<file path="src/rtl/vga_pkg.sv">
// Shared VGA fetch constants and the in-flight tag encoding.
package vga_pkg;
    localparam int AWIDTH     = 19;
    localparam int DWIDTH     = 8;
    localparam int BASEADDR   = 0;
    localparam int FRAMEBYTES = 307200;
    localparam int TAGDEPTH   = 4;

    typedef enum logic {
        TAG_DROP = 1'b0,
        TAG_KEEP = 1'b1
    } tag_t;
endpackage

</file>
<file path="src/rtl/sync_fifo.sv">
// Single-clock FIFO with combinational head output and occupancy count.
module sync_fifo #(
    parameter int WIDTH = 8,
    parameter int DEPTH = 16
) (
    input  logic                     clk,
    input  logic                     rst,
    input  logic                     clear,
    input  logic                     push,
    input  logic [WIDTH-1:0]         din,
    input  logic                     pop,
    output logic [WIDTH-1:0]         dout,
    output logic                     empty,
    output logic [$clog2(DEPTH):0]   count
);
    localparam int AW = $clog2(DEPTH);
    localparam int CW = AW + 1;

    logic [WIDTH-1:0] mem [DEPTH];
    logic [AW-1:0]    wrPtr;
    logic [AW-1:0]    rdPtr;
    logic             doPop;
    logic             full;

    assign empty = (count == '0);
    assign full  = (count == CW'(DEPTH));
    assign doPop = pop && !empty;
    assign dout  = mem[rdPtr];

    always_ff @(posedge clk or posedge rst) begin
        if (rst) begin
            wrPtr <= '0;
            rdPtr <= '0;
            count <= '0;
            for (int i = 0; i < DEPTH; i++) mem[i] <= '0;
        end else if (clear) begin
            wrPtr <= '0;
            rdPtr <= '0;
            count <= '0;
        end else begin
            if (push) begin
                mem[wrPtr] <= din;
                wrPtr      <= wrPtr + 1'b1;
            end
            if (doPop) rdPtr <= rdPtr + 1'b1;
            count <= count + CW'(push) - CW'(doPop);
        end
    end

    // Space is reserved upstream before a read is issued, so a full push is a bug.
    noFullPush: assert property (@(posedge clk) disable iff (rst)
        !(push && full && !clear));
endmodule

</file>
<file path="src/rtl/vfetch.sv">
// Frame fetcher: issues sequential reads, tags each acked request and
// buffers kept return bytes for the pixel consumer.
module vfetch import vga_pkg::*; #(
    parameter int AWIDTH     = vga_pkg::AWIDTH,
    parameter int DWIDTH     = vga_pkg::DWIDTH,
    parameter int DEPTH      = 16,
    parameter int BASEADDR   = vga_pkg::BASEADDR,
    parameter int FRAMEBYTES = vga_pkg::FRAMEBYTES
) (
    input  logic              MemClk,
    input  logic              Reset,
    input  logic              FrameStart,
    output logic [AWIDTH-1:0] ReqAddr,
    input  logic              AddrAck,
    input  logic [DWIDTH-1:0] ReadData,
    input  logic              ReadDataRdy,
    input  logic              PixelReq,
    output logic [DWIDTH-1:0] PixelData,
    output logic              PixelValid,
    output logic              Underrun,
    output logic              TagError
);
    localparam int CW = $clog2(DEPTH) + 1;
    localparam int TW = $clog2(TAGDEPTH);
    localparam logic [AWIDTH-1:0] FIRST = AWIDTH'(BASEADDR);
    localparam logic [AWIDTH-1:0] LAST  = AWIDTH'(BASEADDR + FRAMEBYTES - 1);

    tag_t          tagMem [TAGDEPTH];
    logic [TW-1:0] tagWr;
    logic [TW-1:0] tagRd;
    logic [TW:0]   tagCnt;
    logic [CW-1:0] resInflight;
    logic [CW-1:0] pixCount;
    logic [CW:0]   used;
    logic          pixEmpty;

    logic tagFull;
    logic tagEmpty;
    logic ackTake;
    logic retTake;
    logic hasSpace;
    logic keepAck;
    logic headKeep;
    logic pixPush;
    logic resRelease;
    tag_t newTag;

    assign tagFull    = (tagCnt == (TW+1)'(TAGDEPTH));
    assign tagEmpty   = (tagCnt == '0);
    assign ackTake    = AddrAck && !tagFull;
    assign retTake    = ReadDataRdy && !tagEmpty;
    assign used       = {1'b0, pixCount} + {1'b0, resInflight};
    assign hasSpace   = (used < (CW+1)'(DEPTH));
    assign keepAck    = ackTake && hasSpace && !FrameStart;
    assign newTag     = keepAck ? TAG_KEEP : TAG_DROP;
    assign headKeep   = (tagMem[tagRd] == TAG_KEEP);
    assign pixPush    = retTake && headKeep && !FrameStart;
    assign resRelease = retTake && headKeep;
    assign PixelValid = !pixEmpty;

    sync_fifo #(
        .WIDTH (DWIDTH),
        .DEPTH (DEPTH)
    ) pixFifo (
        .clk   (MemClk),
        .rst   (Reset),
        .clear (FrameStart),
        .push  (pixPush),
        .din   (ReadData),
        .pop   (PixelReq && !FrameStart),
        .dout  (PixelData),
        .empty (pixEmpty),
        .count (pixCount)
    );

    // A frame restart turns every outstanding return into a discard.
    always_ff @(posedge MemClk or posedge Reset) begin
        if (Reset) begin
            tagWr  <= '0;
            tagRd  <= '0;
            tagCnt <= '0;
            for (int i = 0; i < TAGDEPTH; i++) tagMem[i] <= TAG_DROP;
        end else begin
            if (FrameStart)
                for (int i = 0; i < TAGDEPTH; i++) tagMem[i] <= TAG_DROP;
            if (ackTake) begin
                tagMem[tagWr] <= newTag;
                tagWr         <= tagWr + 1'b1;
            end
            if (retTake) tagRd <= tagRd + 1'b1;
            tagCnt <= tagCnt + (TW+1)'(ackTake) - (TW+1)'(retTake);
        end
    end

    always_ff @(posedge MemClk or posedge Reset) begin
        if (Reset) begin
            resInflight <= '0;
            ReqAddr     <= FIRST;
        end else if (FrameStart) begin
            resInflight <= '0;
            ReqAddr     <= FIRST;
        end else begin
            resInflight <= resInflight + CW'(keepAck) - CW'(resRelease);
            if (keepAck) ReqAddr <= (ReqAddr == LAST) ? FIRST : ReqAddr + 1'b1;
        end
    end

    always_ff @(posedge MemClk or posedge Reset) begin
        if (Reset) begin
            Underrun <= 1'b0;
            TagError <= 1'b0;
        end else begin
            if (FrameStart)
                Underrun <= 1'b0;
            else if (PixelReq && pixEmpty)
                Underrun <= 1'b1;
            if ((AddrAck && tagFull) || (ReadDataRdy && tagEmpty))
                TagError <= 1'b1;
        end
    end
endmodule

</file>
<file path="config.mk">
export PLATFORM = ihp-sg13g2
export DESIGN_NAME = vfetch
export DESIGN_NICKNAME = d
export VERILOG_FILES = /design/src/rtl/vga_pkg.sv /design/src/rtl/sync_fifo.sv /design/src/rtl/vfetch.sv
export SDC_FILE = /design/constraint.sdc
export NUM_CORES = 1
export LEC_CHECK = 0
export ABC_AREA = 1
export BUFFER_PORTS_ARGS = -buffer_cell sg13g2_buf_2
export CAP_MARGIN = 20
export CORE_MARGIN = 30
export CORE_UTILIZATION = 55
export CTS_BUF_LIST = sg13g2_buf_16
export DETAILED_ROUTE_END_ITERATION = 6
export GPL_ROUTABILITY_DRIVEN = 0
export PLACE_DENSITY = 0.74
export SYNTH_ARGS = -nofsm -noshare
export SYNTH_HDL_FRONTEND = slang
export SYNTH_HIERARCHICAL = 1
export SYNTH_SLANG_ARGS = --single-unit
</file>
<file path="constraint.sdc">
create_clock -name MemClk -period 7.26 [get_ports MemClk]
set_input_delay 0.726 -clock MemClk [delete_from_list [all_inputs] [get_ports MemClk]]
set_output_delay 0.726 -clock MemClk [all_outputs]
set_load 0.005 [all_outputs]
</file>
<file path="ihp-sg13g2_excerpts/config.mk">
# From ihp-sg13g2/config.mk (excerpt)
# The design's config.mk overrides what is set with ?=.
export DONT_USE_CELLS += \
sg13g2_lgcp_1 \
sg13g2_sighold \
sg13g2_slgcp_1 \
sg13g2_dfrbp_2
export IO_PLACER_V ?= Metal2
export IO_PLACER_H ?= Metal3
export CORE_MARGIN ?= 17.5
export PLACE_DENSITY ?= 0.65
export MIN_ROUTING_LAYER    ?= Metal2
export MAX_ROUTING_LAYER    ?= Metal5
</file>
<file path="ihp-sg13g2_excerpts/tech.lef">
# From ihp-sg13g2/lef/sg13g2_tech.lef (excerpt)
LAYER Metal2
  TYPE ROUTING ;
  DIRECTION VERTICAL ;
  PITCH 0.48 ;
  WIDTH 0.20 ;
END Metal2
LAYER Metal3
  TYPE ROUTING ;
  DIRECTION HORIZONTAL ;
  PITCH 0.42 ;
  WIDTH 0.20 ;
END Metal3
LAYER Metal4
  TYPE ROUTING ;
  DIRECTION VERTICAL ;
  PITCH 0.48 ;
  WIDTH 0.20 ;
END Metal4
LAYER Metal5
  TYPE ROUTING ;
  DIRECTION HORIZONTAL ;
  PITCH 0.42 ;
  WIDTH 0.20 ;
END Metal5
# From ihp-sg13g2/lef/sg13g2_stdcell.lef (excerpt)
SITE CoreSite
  CLASS CORE ;
  SIZE 0.48 BY 3.78 ;
END CoreSite
</file>
<file path="ihp-sg13g2_excerpts/setRC.tcl">
# From ihp-sg13g2/setRC.tcl (excerpt)
# Resistance in kohm and capacitance in pF, per um of wire. Final timing uses extracted values instead.
set_layer_rc -layer Metal2 -resistance 2.53519E-03 -capacitance 1.69121E-04
set_layer_rc -layer Metal3 -resistance 1.54329E-03 -capacitance 1.82832E-04
set_layer_rc -layer Metal4 -resistance 6.31424E-04 -capacitance 1.66454E-04
set_layer_rc -layer Metal5 -resistance 6.84051E-04 -capacitance 8.57431E-05
set_wire_rc -signal -resistance 2.07259E-03 -capacitance 1.73072E-04
set_wire_rc -clock -resistance 2.48603E-03 -capacitance 1.44812E-04
</file>
<file path="ihp-sg13g2_excerpts/cells.lib">
/* An excerpt, not the whole library; the values are those that the flow read. It holds, for a
   selection of cell families, the type with the most instances after synthesis of run 1. It also
   covers part of the worst setup path after synthesis of run 1. Some of that path's arcs have their
   delay table, with only the index points near the path's slews and loads. Further tables are
   examples, with their first few index points only. Everything else is left out. */
/* ihp-sg13g2/lib/sg13g2_stdcell_typ_1p20V_25C.lib */
library (sg13g2_stdcell_typ_1p20V_25C) {
  delay_model : table_lookup;
  capacitive_load_unit (1,pf);
  leakage_power_unit : "1pW";
  time_unit : "1ns";
  voltage_unit : "1V";
  input_threshold_pct_fall : 50;
  input_threshold_pct_rise : 50;
  nom_temperature : 25;
  nom_voltage : 1.2;
  output_threshold_pct_fall : 50;
  output_threshold_pct_rise : 50;
  slew_lower_threshold_pct_fall : 20;
  slew_lower_threshold_pct_rise : 20;
  slew_upper_threshold_pct_fall : 80;
  slew_upper_threshold_pct_rise : 80;
  operating_conditions (sg13g2_stdcell_typ_1p20V_25C) {
    process : 1;
    temperature : 25;
    voltage : 1.2;
  }
  power_lut_template (POWER_7x7ds1) {
    variable_1 : input_transition_time;
    variable_2 : total_output_net_capacitance;
  }
  lu_table_template (TIMING_DELAY_7x7ds1) {
    variable_1 : input_net_transition;
    variable_2 : total_output_net_capacitance;
  }
  power_lut_template (passive_POWER_7x1ds1) {
    variable_1 : input_transition_time;
  }
  cell (sg13g2_buf_4) {
    area : 14.5152;
    pin (X) {
      direction : "output";
      function : "A";
      timing () {
        related_pin : "A";
        timing_sense : positive_unate;
        timing_type : combinational;
        cell_fall (TIMING_DELAY_7x7ds1) {
          index_1 ("0.0966, 0.174, 0.3294");
          index_2 ("0.001, 0.0936");
          values ( \
            "0.0998451, 0.165055", \
            "0.124525, 0.191821", \
            "0.159644, 0.231784" \
          );
        }
      }
    }
    pin (A) {
      direction : "input";
      capacitance : 0.00370215;
      rise_capacitance : 0.0038592;
      fall_capacitance : 0.00354511;
    }
  }
  cell (sg13g2_dfrbpq_1) {
    area : 48.9888;
    cell_leakage_power : 510.516;
    pin (Q) {
      direction : "output";
      function : "IQ";
    }
    pin (CLK) {
      direction : "input";
      capacitance : 0.00276968;
      rise_capacitance : 0.00296935;
      fall_capacitance : 0.00253673;
      internal_power () {
        rise_power (passive_POWER_7x1ds1) {
          index_1 ("0.0186, 0.0966");
          values ( \
            "0.0110468, 0.0106605" \
          );
        }
      }
    }
    pin (D) {
      direction : "input";
      capacitance : 0.00141962;
      rise_capacitance : 0.00140953;
      fall_capacitance : 0.00142972;
    }
    pin (RESET_B) {
      direction : "input";
      capacitance : 0.00508666;
      rise_capacitance : 0.00509659;
      fall_capacitance : 0.00507838;
    }
    ff (IQ,IQN) {
      clear : "RESET_B'";
      clocked_on : "CLK";
      next_state : "D";
    }
  }
  cell (sg13g2_inv_2) {
    area : 7.2576;
    pin (Y) {
      direction : "output";
      function : "!(A)";
      timing () {
        related_pin : "A";
        timing_sense : negative_unate;
        timing_type : combinational;
        cell_fall (TIMING_DELAY_7x7ds1) {
          index_1 ("0.0186, 0.0966");
          index_2 ("0.001, 0.0468");
          values ( \
            "0.0173028, 0.0716669", \
            "0.0342181, 0.117249" \
          );
        }
      }
    }
    pin (A) {
      direction : "input";
      capacitance : 0.00567488;
      rise_capacitance : 0.0057764;
      fall_capacitance : 0.00557335;
    }
  }
  cell (sg13g2_nand2_1) {
    area : 7.2576;
    cell_leakage_power : 81.2456;
    pin (Y) {
      direction : "output";
      function : "!(A*B)";
    }
    pin (A) {
      direction : "input";
      capacitance : 0.00288593;
      rise_capacitance : 0.00292764;
      fall_capacitance : 0.00284422;
    }
    pin (B) {
      direction : "input";
      capacitance : 0.00297812;
      rise_capacitance : 0.00309603;
      fall_capacitance : 0.0028602;
    }
  }
  cell (sg13g2_nand2_2) {
    area : 10.8864;
    pin (Y) {
      direction : "output";
      function : "!(A*B)";
      timing () {
        related_pin : "A";
        timing_sense : negative_unate;
        timing_type : combinational;
        cell_fall (TIMING_DELAY_7x7ds1) {
          index_1 ("0.174, 0.3294, 0.6408");
          index_2 ("0.001, 0.0468");
          values ( \
            "0.0604594, 0.205843", \
            "0.0763355, 0.262417", \
            "0.099341, 0.346731" \
          );
        }
      }
    }
    pin (A) {
      direction : "input";
      capacitance : 0.00559162;
      rise_capacitance : 0.00568422;
      fall_capacitance : 0.00549903;
    }
    pin (B) {
      direction : "input";
      capacitance : 0.00571313;
      rise_capacitance : 0.00595231;
      fall_capacitance : 0.00547395;
    }
  }
  cell (sg13g2_nor2_1) {
    area : 7.2576;
    pin (Y) {
      direction : "output";
      function : "!(A+B)";
      timing () {
        related_pin : "A";
        timing_sense : negative_unate;
        timing_type : combinational;
        cell_rise (TIMING_DELAY_7x7ds1) {
          index_1 ("0.0966, 0.174");
          index_2 ("0.001, 0.0234, 0.039");
          values ( \
            "0.0656106, 0.20404, 0.294121", \
            "0.078468, 0.231196, 0.322426" \
          );
        }
      }
    }
    pin (A) {
      direction : "input";
      capacitance : 0.00304068;
      rise_capacitance : 0.00301218;
      fall_capacitance : 0.00306918;
    }
    pin (B) {
      direction : "input";
      capacitance : 0.00291906;
      rise_capacitance : 0.00299277;
      fall_capacitance : 0.00284534;
    }
  }
  cell (sg13g2_o21ai_1) {
    area : 9.072;
    cell_leakage_power : 126.64;
    pin (Y) {
      direction : "output";
      function : "!((A1+A2)*B1)";
      timing () {
        related_pin : "A2";
        timing_sense : negative_unate;
        timing_type : combinational;
        cell_rise (TIMING_DELAY_7x7ds1) {
          index_1 ("0.0186, 0.0966, 0.174");
          index_2 ("0.001, 0.0234");
          values ( \
            "0.0584838, 0.216364", \
            "0.0878974, 0.251992", \
            "0.108542, 0.286795" \
          );
        }
      }
      internal_power () {
        related_pin : "B1";
        rise_power (POWER_7x7ds1) {
          index_1 ("0.0186, 0.0966, 0.174");
          index_2 ("0.001, 0.0234");
          values ( \
            "0.00172614, 0.00224959", \
            "0.00156982, 0.00200902", \
            "0.00172095, 0.00186158" \
          );
        }
      }
    }
    pin (A1) {
      direction : "input";
      capacitance : 0.00337155;
      rise_capacitance : 0.00346418;
      fall_capacitance : 0.00327892;
    }
    pin (A2) {
      direction : "input";
      capacitance : 0.0033406;
      rise_capacitance : 0.00352754;
      fall_capacitance : 0.00315366;
    }
    pin (B1) {
      direction : "input";
      capacitance : 0.00320963;
      rise_capacitance : 0.00329962;
      fall_capacitance : 0.00311964;
    }
  }
}
</file>
# The excerpt's cells in the synthesized netlist of run 1
# synth_cells_by_type
cell,n,total_area_um2
o21ai_1,183,1660.2
nand2_1,183,1328.1
dfrbpq_1,178,8720.0
nor2_1,123,892.7
nand2_2,32,348.4
buf_4,16,232.2
inv_2,7,50.8
types not in the excerpt (25),309,2748.7
total,1031,15981.2

# Cell delays on the worst setup path before layout of run 1
# OpenSTA, ideal clock, no wires.
# synth_launch
kind,input to register
input_arrival_ns,0.7260
# synth_path_arcs
cell,pins,edges,in_slew_ns,fanout,output_load_pF,cell_delay_ns,t_out_ns
buf_1,A -> X,fall -> fall,0.0000,10,0.0293,0.1128,0.8388
buf_1,A -> X,fall -> fall,0.0971,10,0.0299,0.1568,0.9956
nor2_1,A -> Y,fall -> rise,0.0996,2,0.0088,0.1142,1.1097
inv_2,A -> Y,rise -> fall,0.0962,6,0.0235,0.0748,1.1846
nor2_2,B -> Y,fall -> rise,0.0543,2,0.0087,0.0660,1.2506
inv_2,A -> Y,rise -> fall,0.0595,2,0.0109,0.0411,1.2917
nor3_2,C -> Y,fall -> rise,0.0296,5,0.0257,0.1616,1.4533
nand2_2,A -> Y,rise -> fall,0.1957,7,0.0206,0.1274,1.5806
buf_4,A -> X,fall -> fall,0.0998,10,0.0309,0.1220,1.7026
o21ai_1,A2 -> Y,fall -> rise,0.0404,1,0.0014,0.0696,1.7722
# synth_capture
t_arrival_ns,1.7722
required_ns,7.1317
path_slack_ns,5.3594

==> out/results.ini, run 1 <==
[status]
status=complete, but fails checks
violations=fanout limit

[cts]
cts_tree=built
cts_buffers=49
cts_root_buf=buf_16
clk_path_buf_depth=3
cts_resized=0
clk_latency_ns=0.29
cts_setup_buffers=0
h-tree-depth=5
clk_pin_slew_worst_paths_ns=0.02
clock_sinks=178
cts_hold_buf=0

[detailed_routing]
post-route-drc-count=0
first_pass_iters=5
num_vias=7611
wl_mm=30.7
first_iter_violations=427
avgViaCountPerCell=6.37
drtAntennaViolNets=0
detail_route.wl_per_cell_um=25.7

[worst_setup_path]
worstPathRequired_ns=6.53
worstPathArrival_ns=1.86
crit_buf_inv=5
cp-end-kind=output port
criticalPathCategory=reg2out
crit_family=buffers and inverters
crit_path_max_fanout=8
reg2regPathDepth=14
rrSetupSlack_ns=5.28
reg2reg_to=pixFifo/mem[122]$_DFFE_PP0P_
cp_cell_sequence=inv_2 -> nor2_2 -> inv_1 -> buf_1 -> buf_1 -> nor2_1 -> nor4_1 -> nor3_1 -> nor2_1 -> buf_2
worst_r2r_startpoint=tagCnt[1]$_DFF_PP0_
startpoint_type=flop
crit_slowest_cell=dfrbpq_1
slowest_delay_ns=0.24

[timing]
drv_fanout=1
setup_viol=0
fin_worst_skew_ns=0.00393
slew_headroom=0.882
setup_ws_ns=4.67
slew_viol_final=0
hold_violations=0
min_period_ns=2.59
fmax_ghz=0.387
rsz0062_at_grt=no
worst_pin_slew_ns=0.297
period_share=0.356
tns_ns=0

[floorplan]
core-area_um2=28900
ioPinCount=44
initial_utilization=0.553
n_tap_cell=0
die_w_um=230
fp.dieH_um=230
die-area_um2=53100
rows=45

[place]
hpwl_mm=22.9
post-place-ws_ns=4.94
numPortBuffers=43

[min_path]
hold_depth=2
min_path_type=reg2reg
holdPathEnd=pixFifo/mem[63]$_DFFE_PP0P_
holdCritStartpoint=pixFifo/mem[63]$_DFFE_PP0P_

[global_routing]
grt_pass1_wl_mm=48.5
metal4_usage=0.00122
grt_use_metal3=0.119
grt_pass1_vias=7362
top_usage_layer=Metal2
grt.overflow.total=0
gr-usage-metal2=0.192
grt_max_degree=17
antenna_found_initial=0
grt_usage=0.0761

[run]
cap_violations=0

[logic_synthesis]
yosysSeqAreaShare=0.546
synth_area_leaders=dfrbpq_1 55%, o21ai_1 10%, nand2_1 8.3%
ys.flop_type=dfrbpq_1
synth_top_cell_by_area=dfrbpq_1
ys_types=32
netlist_area_um2=16000
synth_top_area_share=0.546
yosysWarnings=4
syn-num-nets=1045
syn_inst=1031
syn_avg_cell_area_um2=15.5
ys_ff_latch=178

[finish]
drive_gt1_frac=0.133
nets=1196
seqCellArea_um2=8720
n_antenna_cell=0
final_cell_mix=183 x nand2_1, 183 x o21ai_1, 178 x dfrbpq_1, 123 x nor2_1, 103 x buf_1
area_delta_synth_final_pct=18.4
multi_input_area_um2=6250
n_fill_cell=1405

[power]
p_per_area_nw_per_um2=170
power.leakage_nw=751
design_power_total_mw=3.21
vdd_drop_max_uv=2640

[sequential cells by signal, indices dropped and copies added, names as in the netlist]
register,flops
tagCnt,3
pixFifo/wrPtr,4
tagWr,2
pixFifo/rdPtr,4
ReqAddr,19
resInflight,5
Underrun,1
pixFifo/count,5
pixFifo/mem,128
tagMem,4
TagError,1
tagRd,2
[tightest hold or removal path: stages (launching register included)]
cell,delay [ns]
dfrbpq_1,0.17
nand2_1,0.04
o21ai_1,0.04
[stage by stage]
stage / cells / utilization / cell area [um2] / hold WS (ns)
detailed placement: 1131 / 0.575 / 16600 / 0.280
global route: 1194 / 0.654 / 18900 / 0.299
finish: 1194 / 0.654 / 18900 / 0.285
floorplan: 1031 / - / 16000 / 0.266
CTS: 1194 / 0.654 / 18900 / 0.288
global placement: 1131 / 0.575 / 16600 / 0.277
[power by group]
part	internal (mW)	total (mW)	switching, mW
clock	0.983	1.35	0.370
sequential	1.45	1.50	0.0496
combinational	0.140	0.353	0.213
total	2.58	3.21	0.633
[cells by family (layout without fill, tap and decap cells)]
group,count (synthesis),after routing,share of synthesized area
xor gates and xnor gates,12,12,0.0109
AOI/OAI and AO/OA,229,229,0.132
buffers and inverters,135,298,0.0636
and+or+nand+nor,477,477,0.248
DFF,178,178,0.546
[synthesized netlist by cell type (16+ instances only)]
library cell and count:
nand2_1 183, o21ai_1 183, dfrbpq_1 178, nor2_1 123
inv_1 80, a21oi_1 38, nor3_1 34, nand2_2 32
nand3_1 25, nor4_1 20, buf_1 18, nor2_2 18
buf_4 16
[per-layer routing]
metal	wire [um]	share of wire	up-vias
Metal1	-	-	3847
Metal2	15700	0.51	3505
Metal3	13600	0.44	253
Metal4	1390	0.045	6
Metal5	12	0.00039	-
[layout make-up]
type                    instances  share of cell area
clock inverters                14             0.00403
repair buffers                146              0.0601
inverters                      89              0.0272
multi-input cells             718               0.330
clock buffers                  49               0.117
flip-flops and latches        178               0.461
[how the worst max path moves through the flow]
stage	startpoint	to	slack, ns	cells after the start
after floorplan	Reset	pixFifo/count[0]$_DFF_PP0_	3.92	1
after global placement	Reset	pixFifo/mem[64]$_DFFE_PP0P_	4.99	7
after detailed placement	FrameStart	ReqAddr[3]$_DFFE_PP0P_	4.94	13
after CTS	pixFifo/rdPtr[0]$_DFFE_PP0P_	PixelData[0]	4.67	10
after global routing	pixFifo/rdPtr[0]$_DFFE_PP0P_	PixelData[0]	4.48	10
final	pixFifo/rdPtr[0]$_DFFE_PP0P_	PixelData[0]	4.67	10
Power figures use the tool's default switching activity.
==> run 2: changes to the inputs <==
--- a/config.mk
+++ b/config.mk
@@ -5,7 +5,7 @@
 export SDC_FILE = /design/constraint.sdc
 export NUM_CORES = 1
 export LEC_CHECK = 0
-export ABC_AREA = 1
+export ABC_AREA = 0
 export BUFFER_PORTS_ARGS = -buffer_cell sg13g2_buf_2
 export CAP_MARGIN = 20
 export CORE_MARGIN = 30
@@ -13,7 +13,7 @@
 export CTS_BUF_LIST = sg13g2_buf_16
 export DETAILED_ROUTE_END_ITERATION = 6
 export GPL_ROUTABILITY_DRIVEN = 0
-export PLACE_DENSITY = 0.74
+export PLACE_DENSITY = 0.77
 export SYNTH_ARGS = -nofsm -noshare
 export SYNTH_HDL_FRONTEND = slang
 export SYNTH_HIERARCHICAL = 1
==> constraint.sdc (replaced) <==
create_clock -name MemClk -period 2.3 [get_ports MemClk]
set_input_delay 0.23 -clock MemClk [delete_from_list [all_inputs] [get_ports MemClk]]
set_output_delay 0.23 -clock MemClk [all_outputs]
set_load 0.005 [all_outputs]
==> run 2 against run 1 <==
Against the previous run:
- the flow still finishes with violations (fanout limit)
- via count is 20% lower
- die area is 2.0% higher
- total power grew to 3.0 times the previous value
- cell count is 30% lower
- sequential power grew to 3.1 times the previous value
- final area is 0.37% lower
- synthesized cell count is 30% lower
- worst hold slack worse by 0.14 ns
- routed wire length is 4.1% lower
- non-clock buffer count is 22 lower
- critical endpoint is now PixelData[3]
- largest cell class unchanged
==> out/results.ini, run 2 <==
[cts]
clk_latency_ns=0.29  ; about the same
cts_tree=built  ; unchanged
clk_path_buf_depth=3  ; unchanged
clk_pin_slew_worst_paths_ns=0.02  ; about the same
cts_resized=0  ; unchanged
cts_root_buf=buf_16  ; unchanged
cts_setup_buffers=0  ; unchanged
cts_hold_buf=0  ; unchanged
h-tree-depth=5  ; unchanged
clock_sinks=178  ; unchanged
cts_buffers=49  ; unchanged

[detailed_routing]
avgViaCountPerCell=7.22  ; was 6.37
num_vias=6068  ; was 7,611
post-route-drc-count=0  ; unchanged
first_pass_iters=4  ; was 5
detail_route.wl_per_cell_um=35.0  ; was 25.7 um
drtAntennaViolNets=0  ; unchanged
wl_mm=29.4  ; was 30.7 mm
first_iter_violations=379  ; was 427

[timing]
setup_viol=0  ; unchanged
fmax_ghz=0.525
rsz0062_at_grt=no  ; unchanged
slew_viol_final=0  ; unchanged
fin_worst_skew_ns=0.00794  ; was 0.00393 ns
period_share=0.828
min_period_ns=1.90
slew_headroom=0.793  ; was 0.882
drv_fanout=1  ; unchanged
worst_pin_slew_ns=0.518  ; was 0.297 ns
hold_violations=0  ; unchanged
tns_ns=0  ; unchanged

[power]
p_per_area_nw_per_um2=511  ; was 170 nW/um2
design_power_total_mw=9.63  ; was 3.21 mW
vdd_drop_max_uv=4990  ; was 2640 uV
power.leakage_nw=814  ; was 751 nW

[place]
numPortBuffers=43  ; unchanged
hpwl_mm=20.7  ; was 22.9 mm

[floorplan]
ioPinCount=44  ; unchanged
rows=45  ; unchanged
n_tap_cell=0  ; unchanged
die-area_um2=54200  ; was 53,100 um2
initial_utilization=0.560  ; was 0.553
die_w_um=233  ; was 230 um
fp.dieH_um=233  ; was 230 um
core-area_um2=29300  ; was 28,900 um2

[finish]
drive_gt1_frac=0.144  ; was 0.133
final_common_cell=dfrbpq_1
top_register=pixFifo/mem  ; unchanged
nets=842  ; was 1,196
top_regs=pixFifo/mem: 128 flops, ReqAddr: 19 flops  ; unchanged
n_fill_cell=1269  ; was 1,405
fin_util=0.643  ; was 0.654
largest_reg_flops=128  ; unchanged
area_delta_synth_final_pct=14.9  ; was 18.4%
n_antenna_cell=0  ; unchanged
final_cell_mix=178 x dfrbpq_1, 146 x mux2_1, 74 x buf_1, 50 x buf_2, 49 x buf_16  ; was 183 x nand2_1, 183 x o21ai_1, 178 x dfrbpq_1, 123 x nor2_1, 103 x buf_1

[run]
cap_violations=0  ; unchanged

[logic_synthesis]
syn_inst=719  ; was 1,031
syn_avg_cell_area_um2=22.8  ; was 15.5 um2
ys.flop_type=dfrbpq_1  ; unchanged
syn-num-nets=733  ; was 1,045
synth_top_cell_by_area=dfrbpq_1  ; unchanged
synth_area_leaders=dfrbpq_1 53%, mux2_1 16%, mux4_1 8.1%  ; was dfrbpq_1 55%, o21ai_1 10%, nand2_1 8.3%
synth_most_common_cell=dfrbpq_1
yosysWarnings=4  ; unchanged
ys_types=38  ; was 32
yosysSeqAreaShare=0.531  ; was 0.546
synth_top_area_share=0.531  ; was 0.546
ys_ff_latch=178  ; unchanged
netlist_area_um2=16400  ; was 16,000 um2
synth.top_cells.by_count=178 x dfrbpq_1, 146 x mux2_1, 39 x nor2_1, 35 x mux4_1, 29 x inv_1  ; was 183 x nand2_1, 183 x o21ai_1, 178 x dfrbpq_1, 123 x nor2_1, 80 x inv_1

[worst_setup_path]
crit_buf_inv=3  ; was 5
crit_slowest_cell=buf_1  ; was dfrbpq_1
worstPathArrival_ns=1.67  ; was 1.86 ns
cp_cell_sequence=buf_2 -> buf_1 -> mux4_1 -> mux4_1 -> buf_2  ; was inv_2 -> nor2_2 -> inv_1 -> buf_1 -> buf_1 -> nor2_1 -> nor4_1 -> nor3_1 -> nor2_1 -> buf_2
criticalPathCategory=reg2out  ; unchanged
cp-end-kind=output port  ; unchanged
slowest_delay_ns=0.31  ; was 0.24 ns
worstPathRequired_ns=2.07  ; was 6.53 ns
crit_family=buffers and inverters  ; unchanged
crit_path_max_fanout=8  ; unchanged
startpoint_type=flop  ; unchanged

[min_path]
min_path_type=in2reg  ; was reg2reg

[status]
violations=fanout limit  ; unchanged
status=complete, but fails checks  ; unchanged

[global_routing]
grt.overflow.total=0  ; unchanged
grt_pass1_wl_mm=46.1  ; was 48.5 mm
grt_usage=0.0729  ; was 0.0761
grt_max_degree=17  ; unchanged
grt_pass1_vias=6347  ; was 7,362
antenna_found_initial=0  ; unchanged

-- run 2: cell count changes after synthesis, moves of 10 or more --
| cell | previous run | this run |
|---|---|---|
| o21ai_1 | 183 | 22 |
| nor2_1 | 123 | 39 |
| buf_8 | 2 | 14 |
| nand3_1 | 25 | 10 |
| nand2_2 | 32 | 0 |
| mux2_1 | 0 | 146 |
| a21oi_1 | 38 | 22 |
| inv_1 | 80 | 29 |
| nor2_2 | 18 | 1 |
| nor3_1 | 34 | 16 |
| nor4_1 | 20 | 10 |
| nand2_1 | 183 | 21 |
| mux4_1 | 0 | 35 |
-- run 2: through the flow --
stage / instance area (um2) / hold WS, ns / worst slack, ns / instances
after floorplan: 16400 / 0.269 / 0.633 / 719
after global placement: 16500 / 0.275 / 0.533 / 777
after detailed placement: 16500 / 0.282 / 0.444 / 777
after CTS: 18800 / 0.124 / 0.371 / 840
after global routing: 18800 / 0.123 / 0.233 / 840
final: 18800 / 0.144 / 0.396 / 840
-- run 2: per-layer routing --
metal   track usage  wire, um  vias up
Metal5            0        48        -
Metal4            0       786        5
Metal2        0.188     15900     2955
Metal1            -         -     2954
Metal3        0.112     12700      154
-- run 2: logic make-up (layout without fill, tap and decap cells) --
family,after synthesis,count (layout),synth area share
and+or+nand+nor,186,186,0.108
xor gates and xnor gates,16,16,0.0142
DFF,178,178,0.531
AOI/OAI and AO/OA,55,55,0.0334
buffers and inverters,96,217,0.0620
muxes,188,188,0.251
-- run 2: area by class of cell --
cell class / instances / area [um2] / area share
multi-input cells: 445 / 6670 / 0.354
flip-flops and latches: 178 / 8720 / 0.463
clock inverters: 14 / 76.2 / 0.00404
inverters: 30 / 167 / 0.00886
repair buffers: 124 / 991 / 0.0526
clock buffers: 49 / 2220 / 0.118
-- run 2: path summary, 6_finish.rpt --
| path | start | to | slack, ns | depth (start not counted) |
|---|---|---|---|---|
| hold reg to reg | TagError$_DFFE_PP0P_ | TagError$_DFFE_PP0P_ | 0.28 | 1 |
| min in group asynchronous | Reset | pixFifo/mem[53]$_DFFE_PP0P_ | 0.25 | 2 |
| max in group asynchronous | Reset | ReqAddr[1]$_DFFE_PP0P_ | 1.33 | 5 |
| hold / removal | ReadData[2] | pixFifo/mem[58]$_DFFE_PP0P_ | 0.14 | 2 |
| setup / recovery | pixFifo/rdPtr[1]$_DFFE_PP0P_ | PixelData[3] | 0.40 | 5 |
| setup reg to reg | tagCnt[2]$_DFF_PP0_ | pixFifo/mem[118]$_DFFE_PP0P_ | 0.40 | 8 |
-- run 2: power by group --
part           switching [mW]  internal (mW)
Combinational           0.351          0.397
Sequential              0.121           4.48
Clock                    1.17           3.10
Total                    1.64           7.98
==> run 3: changes to the inputs <==
--- a/config.mk
+++ b/config.mk
@@ -13,7 +13,7 @@
 export CTS_BUF_LIST = sg13g2_buf_16
 export DETAILED_ROUTE_END_ITERATION = 6
 export GPL_ROUTABILITY_DRIVEN = 0
-export PLACE_DENSITY = 0.77
+export PLACE_DENSITY = 0.74
 export SYNTH_ARGS = -nofsm -noshare
 export SYNTH_HDL_FRONTEND = slang
 export SYNTH_HIERARCHICAL = 1
==> constraint.sdc (replaced) <==
create_clock -name MemClk -period 1.95 [get_ports MemClk]
set_input_delay 0.195 -clock MemClk [delete_from_list [all_inputs] [get_ports MemClk]]
set_output_delay 0.195 -clock MemClk [all_outputs]
set_load 0.005 [all_outputs]
==> run 3 against run 2 <==
Against the previous run:
- the flow still finishes with violations (fanout limit)
- critical path depth did not move
- flip-flop and latch count did not move
- final area rose by 1.5%
- worst hold slack got worse by 0.037 ns
- first-iteration DRC count fell by 21%
- setup slack got worse by 0.20 ns
- sequential share of layout area fell by 0.69 points
- core utilization rose by 0.98 points
- die area did not move
- critical path type unchanged
- largest cell class unchanged
==> out/results.ini, run 3 (synthesis results as in run 2) <==
[worst_setup_path]
criticalPathCategory=reg2out  ; unchanged
worst_r2r_startpoint=tagCnt[2]$_DFF_PP0_  ; unchanged
worstPathRequired_ns=1.75  ; was 2.07 ns
cp-end-kind=output port  ; unchanged
crit_slowest_cell=buf_1  ; unchanged
startpoint_type=flop  ; unchanged
slowest_delay_ns=0.30  ; was 0.31 ns
crit_path_max_fanout=8  ; unchanged
rrSetupSlack_ns=0.21  ; was 0.40 ns
reg2regPathDepth=8  ; unchanged
reg2reg_to=pixFifo/mem[5]$_DFFE_PP0P_  ; was pixFifo/mem[118]$_DFFE_PP0P_
worstPathArrival_ns=1.56  ; was 1.67 ns
cp_cell_sequence=buf_1 -> buf_1 -> mux4_1 -> mux4_1 -> buf_2  ; was buf_2 -> buf_1 -> mux4_1 -> mux4_1 -> buf_2

[finish]
final_area_um2=19100  ; was 18,800 um2
top_regs=pixFifo/mem: 128 flops, ReqAddr: 19 flops  ; unchanged
largest_reg_flops=128  ; unchanged
fin_util=0.653  ; was 0.643
final_cell_mix=178 x dfrbpq_1, 146 x mux2_1, 92 x buf_1, 50 x buf_2, 49 x buf_16  ; was 178 x dfrbpq_1, 146 x mux2_1, 74 x buf_1, 50 x buf_2, 49 x buf_16
final_common_cell=dfrbpq_1  ; unchanged
area_delta_synth_final_pct=16.6  ; was 14.9%
drive_gt1_frac=0.148  ; was 0.144
nets=867  ; was 842
n_antenna_cell=0  ; unchanged
top_register=pixFifo/mem  ; unchanged

[min_path]
hold_depth=2  ; unchanged
min_path_type=in2reg  ; unchanged
holdCritStartpoint=ReadData[1]  ; was ReadData[2]
holdPathEnd=pixFifo/mem[33]$_DFFE_PP0P_  ; was pixFifo/mem[58]$_DFFE_PP0P_

[cts]
clk_path_buf_depth=3  ; unchanged
clk_latency_ns=0.29  ; about the same
clk_pin_slew_worst_paths_ns=0.02  ; about the same
cts_resized=0  ; unchanged
cts_buffers=49  ; unchanged
cts_hold_buf=0  ; unchanged
cts_tree=built  ; unchanged
cts_root_buf=buf_16  ; unchanged
h-tree-depth=5  ; unchanged
clock_sinks=178  ; unchanged

[timing]
worst_pin_slew_ns=0.386  ; was 0.518 ns
fin_worst_skew_ns=0.0170  ; was 0.00794 ns
period_share=0.898
holdWs_ns=0.107  ; was 0.144 ns
fmax_ghz=0.571
min_period_ns=1.75
slew_viol_final=0  ; unchanged
rsz0062_at_grt=no  ; unchanged
hold_violations=0  ; unchanged
setup_viol=0  ; unchanged
slew_headroom=0.846  ; was 0.793
drv_fanout=1  ; unchanged
tns_ns=0  ; unchanged

[place]
dpl_cell_area_um2=16800  ; was 16,500 um2
numPortBuffers=43  ; unchanged
hpwl_mm=20.8  ; was 20.7 mm

[floorplan]
core-area_um2=29300  ; unchanged
die-area_um2=54200  ; unchanged
rows=45  ; unchanged
ioPinCount=44  ; unchanged
fp.dieH_um=233  ; unchanged
n_tap_cell=0  ; unchanged
initial_utilization=0.560  ; unchanged
die_w_um=233  ; unchanged

[power]
vdd_drop_max_uv=15000  ; was 4990 uV
sw_frac_of_total=0.170  ; was 0.171
p_sw_mw=1.93  ; was 1.64 mW
power_frac_seq=0.478  ; about the same
pwr-share-comb=0.077  ; was 0.078
p_per_area_nw_per_um2=593  ; was 511 nW/um2
p_int_mw=9.42  ; was 7.98 mW
power.leakage_nw=797  ; was 814 nW
clkPwrFrac=0.444  ; about the same

[detailed_routing]
avgViaCountPerCell=6.95  ; was 7.22
first_pass_iters=4  ; unchanged
num_vias=6012  ; was 6,068
wl_mm=29.7  ; was 29.4 mm
detail_route.wl_per_cell_um=34.4  ; was 35.0 um
first_iter_violations=298  ; was 379
post-route-drc-count=0  ; unchanged
drtAntennaViolNets=0  ; unchanged

[status]
violations=fanout limit  ; unchanged
status=complete, but fails checks  ; unchanged

[global_routing]
grt.overflow.total=0  ; unchanged
antenna_found_initial=0  ; unchanged
grt_usage=0.0725  ; was 0.0729
grt_pass1_wl_mm=45.9  ; was 46.1 mm
grt_max_degree=17  ; unchanged
grt_pass1_vias=6390  ; was 6,347

[run]
cap_violations=0  ; unchanged

-- run 3: layout make-up --
| class | instances | area, um2 |
|---|---|---|
| fillers | 1264 | 10200 |
| repair buffers | 149 | 1280 |
| clock inverters | 14 | 76.2 |
| inverters | 30 | 167 |
| multi-input cells | 445 | 6670 |
| clock buffers | 49 | 2220 |
| flip-flops and latches | 178 | 8720 |
-- run 3: power by group through the flow --
stage                     combinational (mW)  clock, mW  sequential, mW
after floorplan                        0.684          0            5.42
after global placement                 0.842          0            5.45
after detailed placement               0.874          0            5.46
after CTS                              0.882       5.07            5.43
after global routing                   0.955       5.24            5.45
final                                  0.877       5.04            5.43
-- run 3: repair_timing --
item | 4_1_cts | 5_1_grt
setup buffers | 0 | 3
endpoints found under the hold margin | 0 | 0
endpoints found under the setup margin | 0 | 10
-- run 3: metal layers --
| metal | global-route usage | routed length [um] | vias to the layer above |
|---|---|---|---|
| Metal2 | 0.181 | 16100 | 2888 |
| Metal1 | - | - | 3017 |
| Metal4 | 0.000160 | 520 | 0 |
| Metal5 | 0 | 0 | - |
| Metal3 | 0.116 | 13100 | 107 |
-- run 3: per-stage QoR --
step                      total power [mW]  setup WS [ns]  std cells
final                                 11.4          0.199        865
after global routing                  11.6         0.0295        865
after CTS                             11.4          0.122        862
after detailed placement              6.33          0.148        799
after global placement                6.29          0.257        799
after floorplan                       6.10          0.301        719
-- run 3: worst max-delay path by stage --
stage / endpoint / start / slack, ns
6_report: PixelData[2] / pixFifo/rdPtr[1]$_DFFE_PP0P_ / 0.20
3_5_place_dp: pixFifo/mem[19]$_DFFE_PP0P_ / tagCnt[2]$_DFF_PP0_ / 0.15
3_3_place_gp: pixFifo/mem[36]$_DFFE_PP0P_ / tagCnt[2]$_DFF_PP0_ / 0.26
2_1_floorplan: pixFifo/mem[16]$_DFFE_PP0P_ / tagCnt[2]$_DFF_PP0_ / 0.30
4_1_cts: pixFifo/mem[18]$_DFFE_PP0P_ / tagCnt[2]$_DFF_PP0_ / 0.12
5_1_grt: pixFifo/mem[5]$_DFFE_PP0P_ / tagCnt[2]$_DFF_PP0_ / 0.03
-- run 3: worst max-delay path, delay by kind of cell (launching register included) --
kind | cells | cell delay (ns)
buf+inv | 3 | 0.60
mux | 2 | 0.40
flops | 1 | 0.29
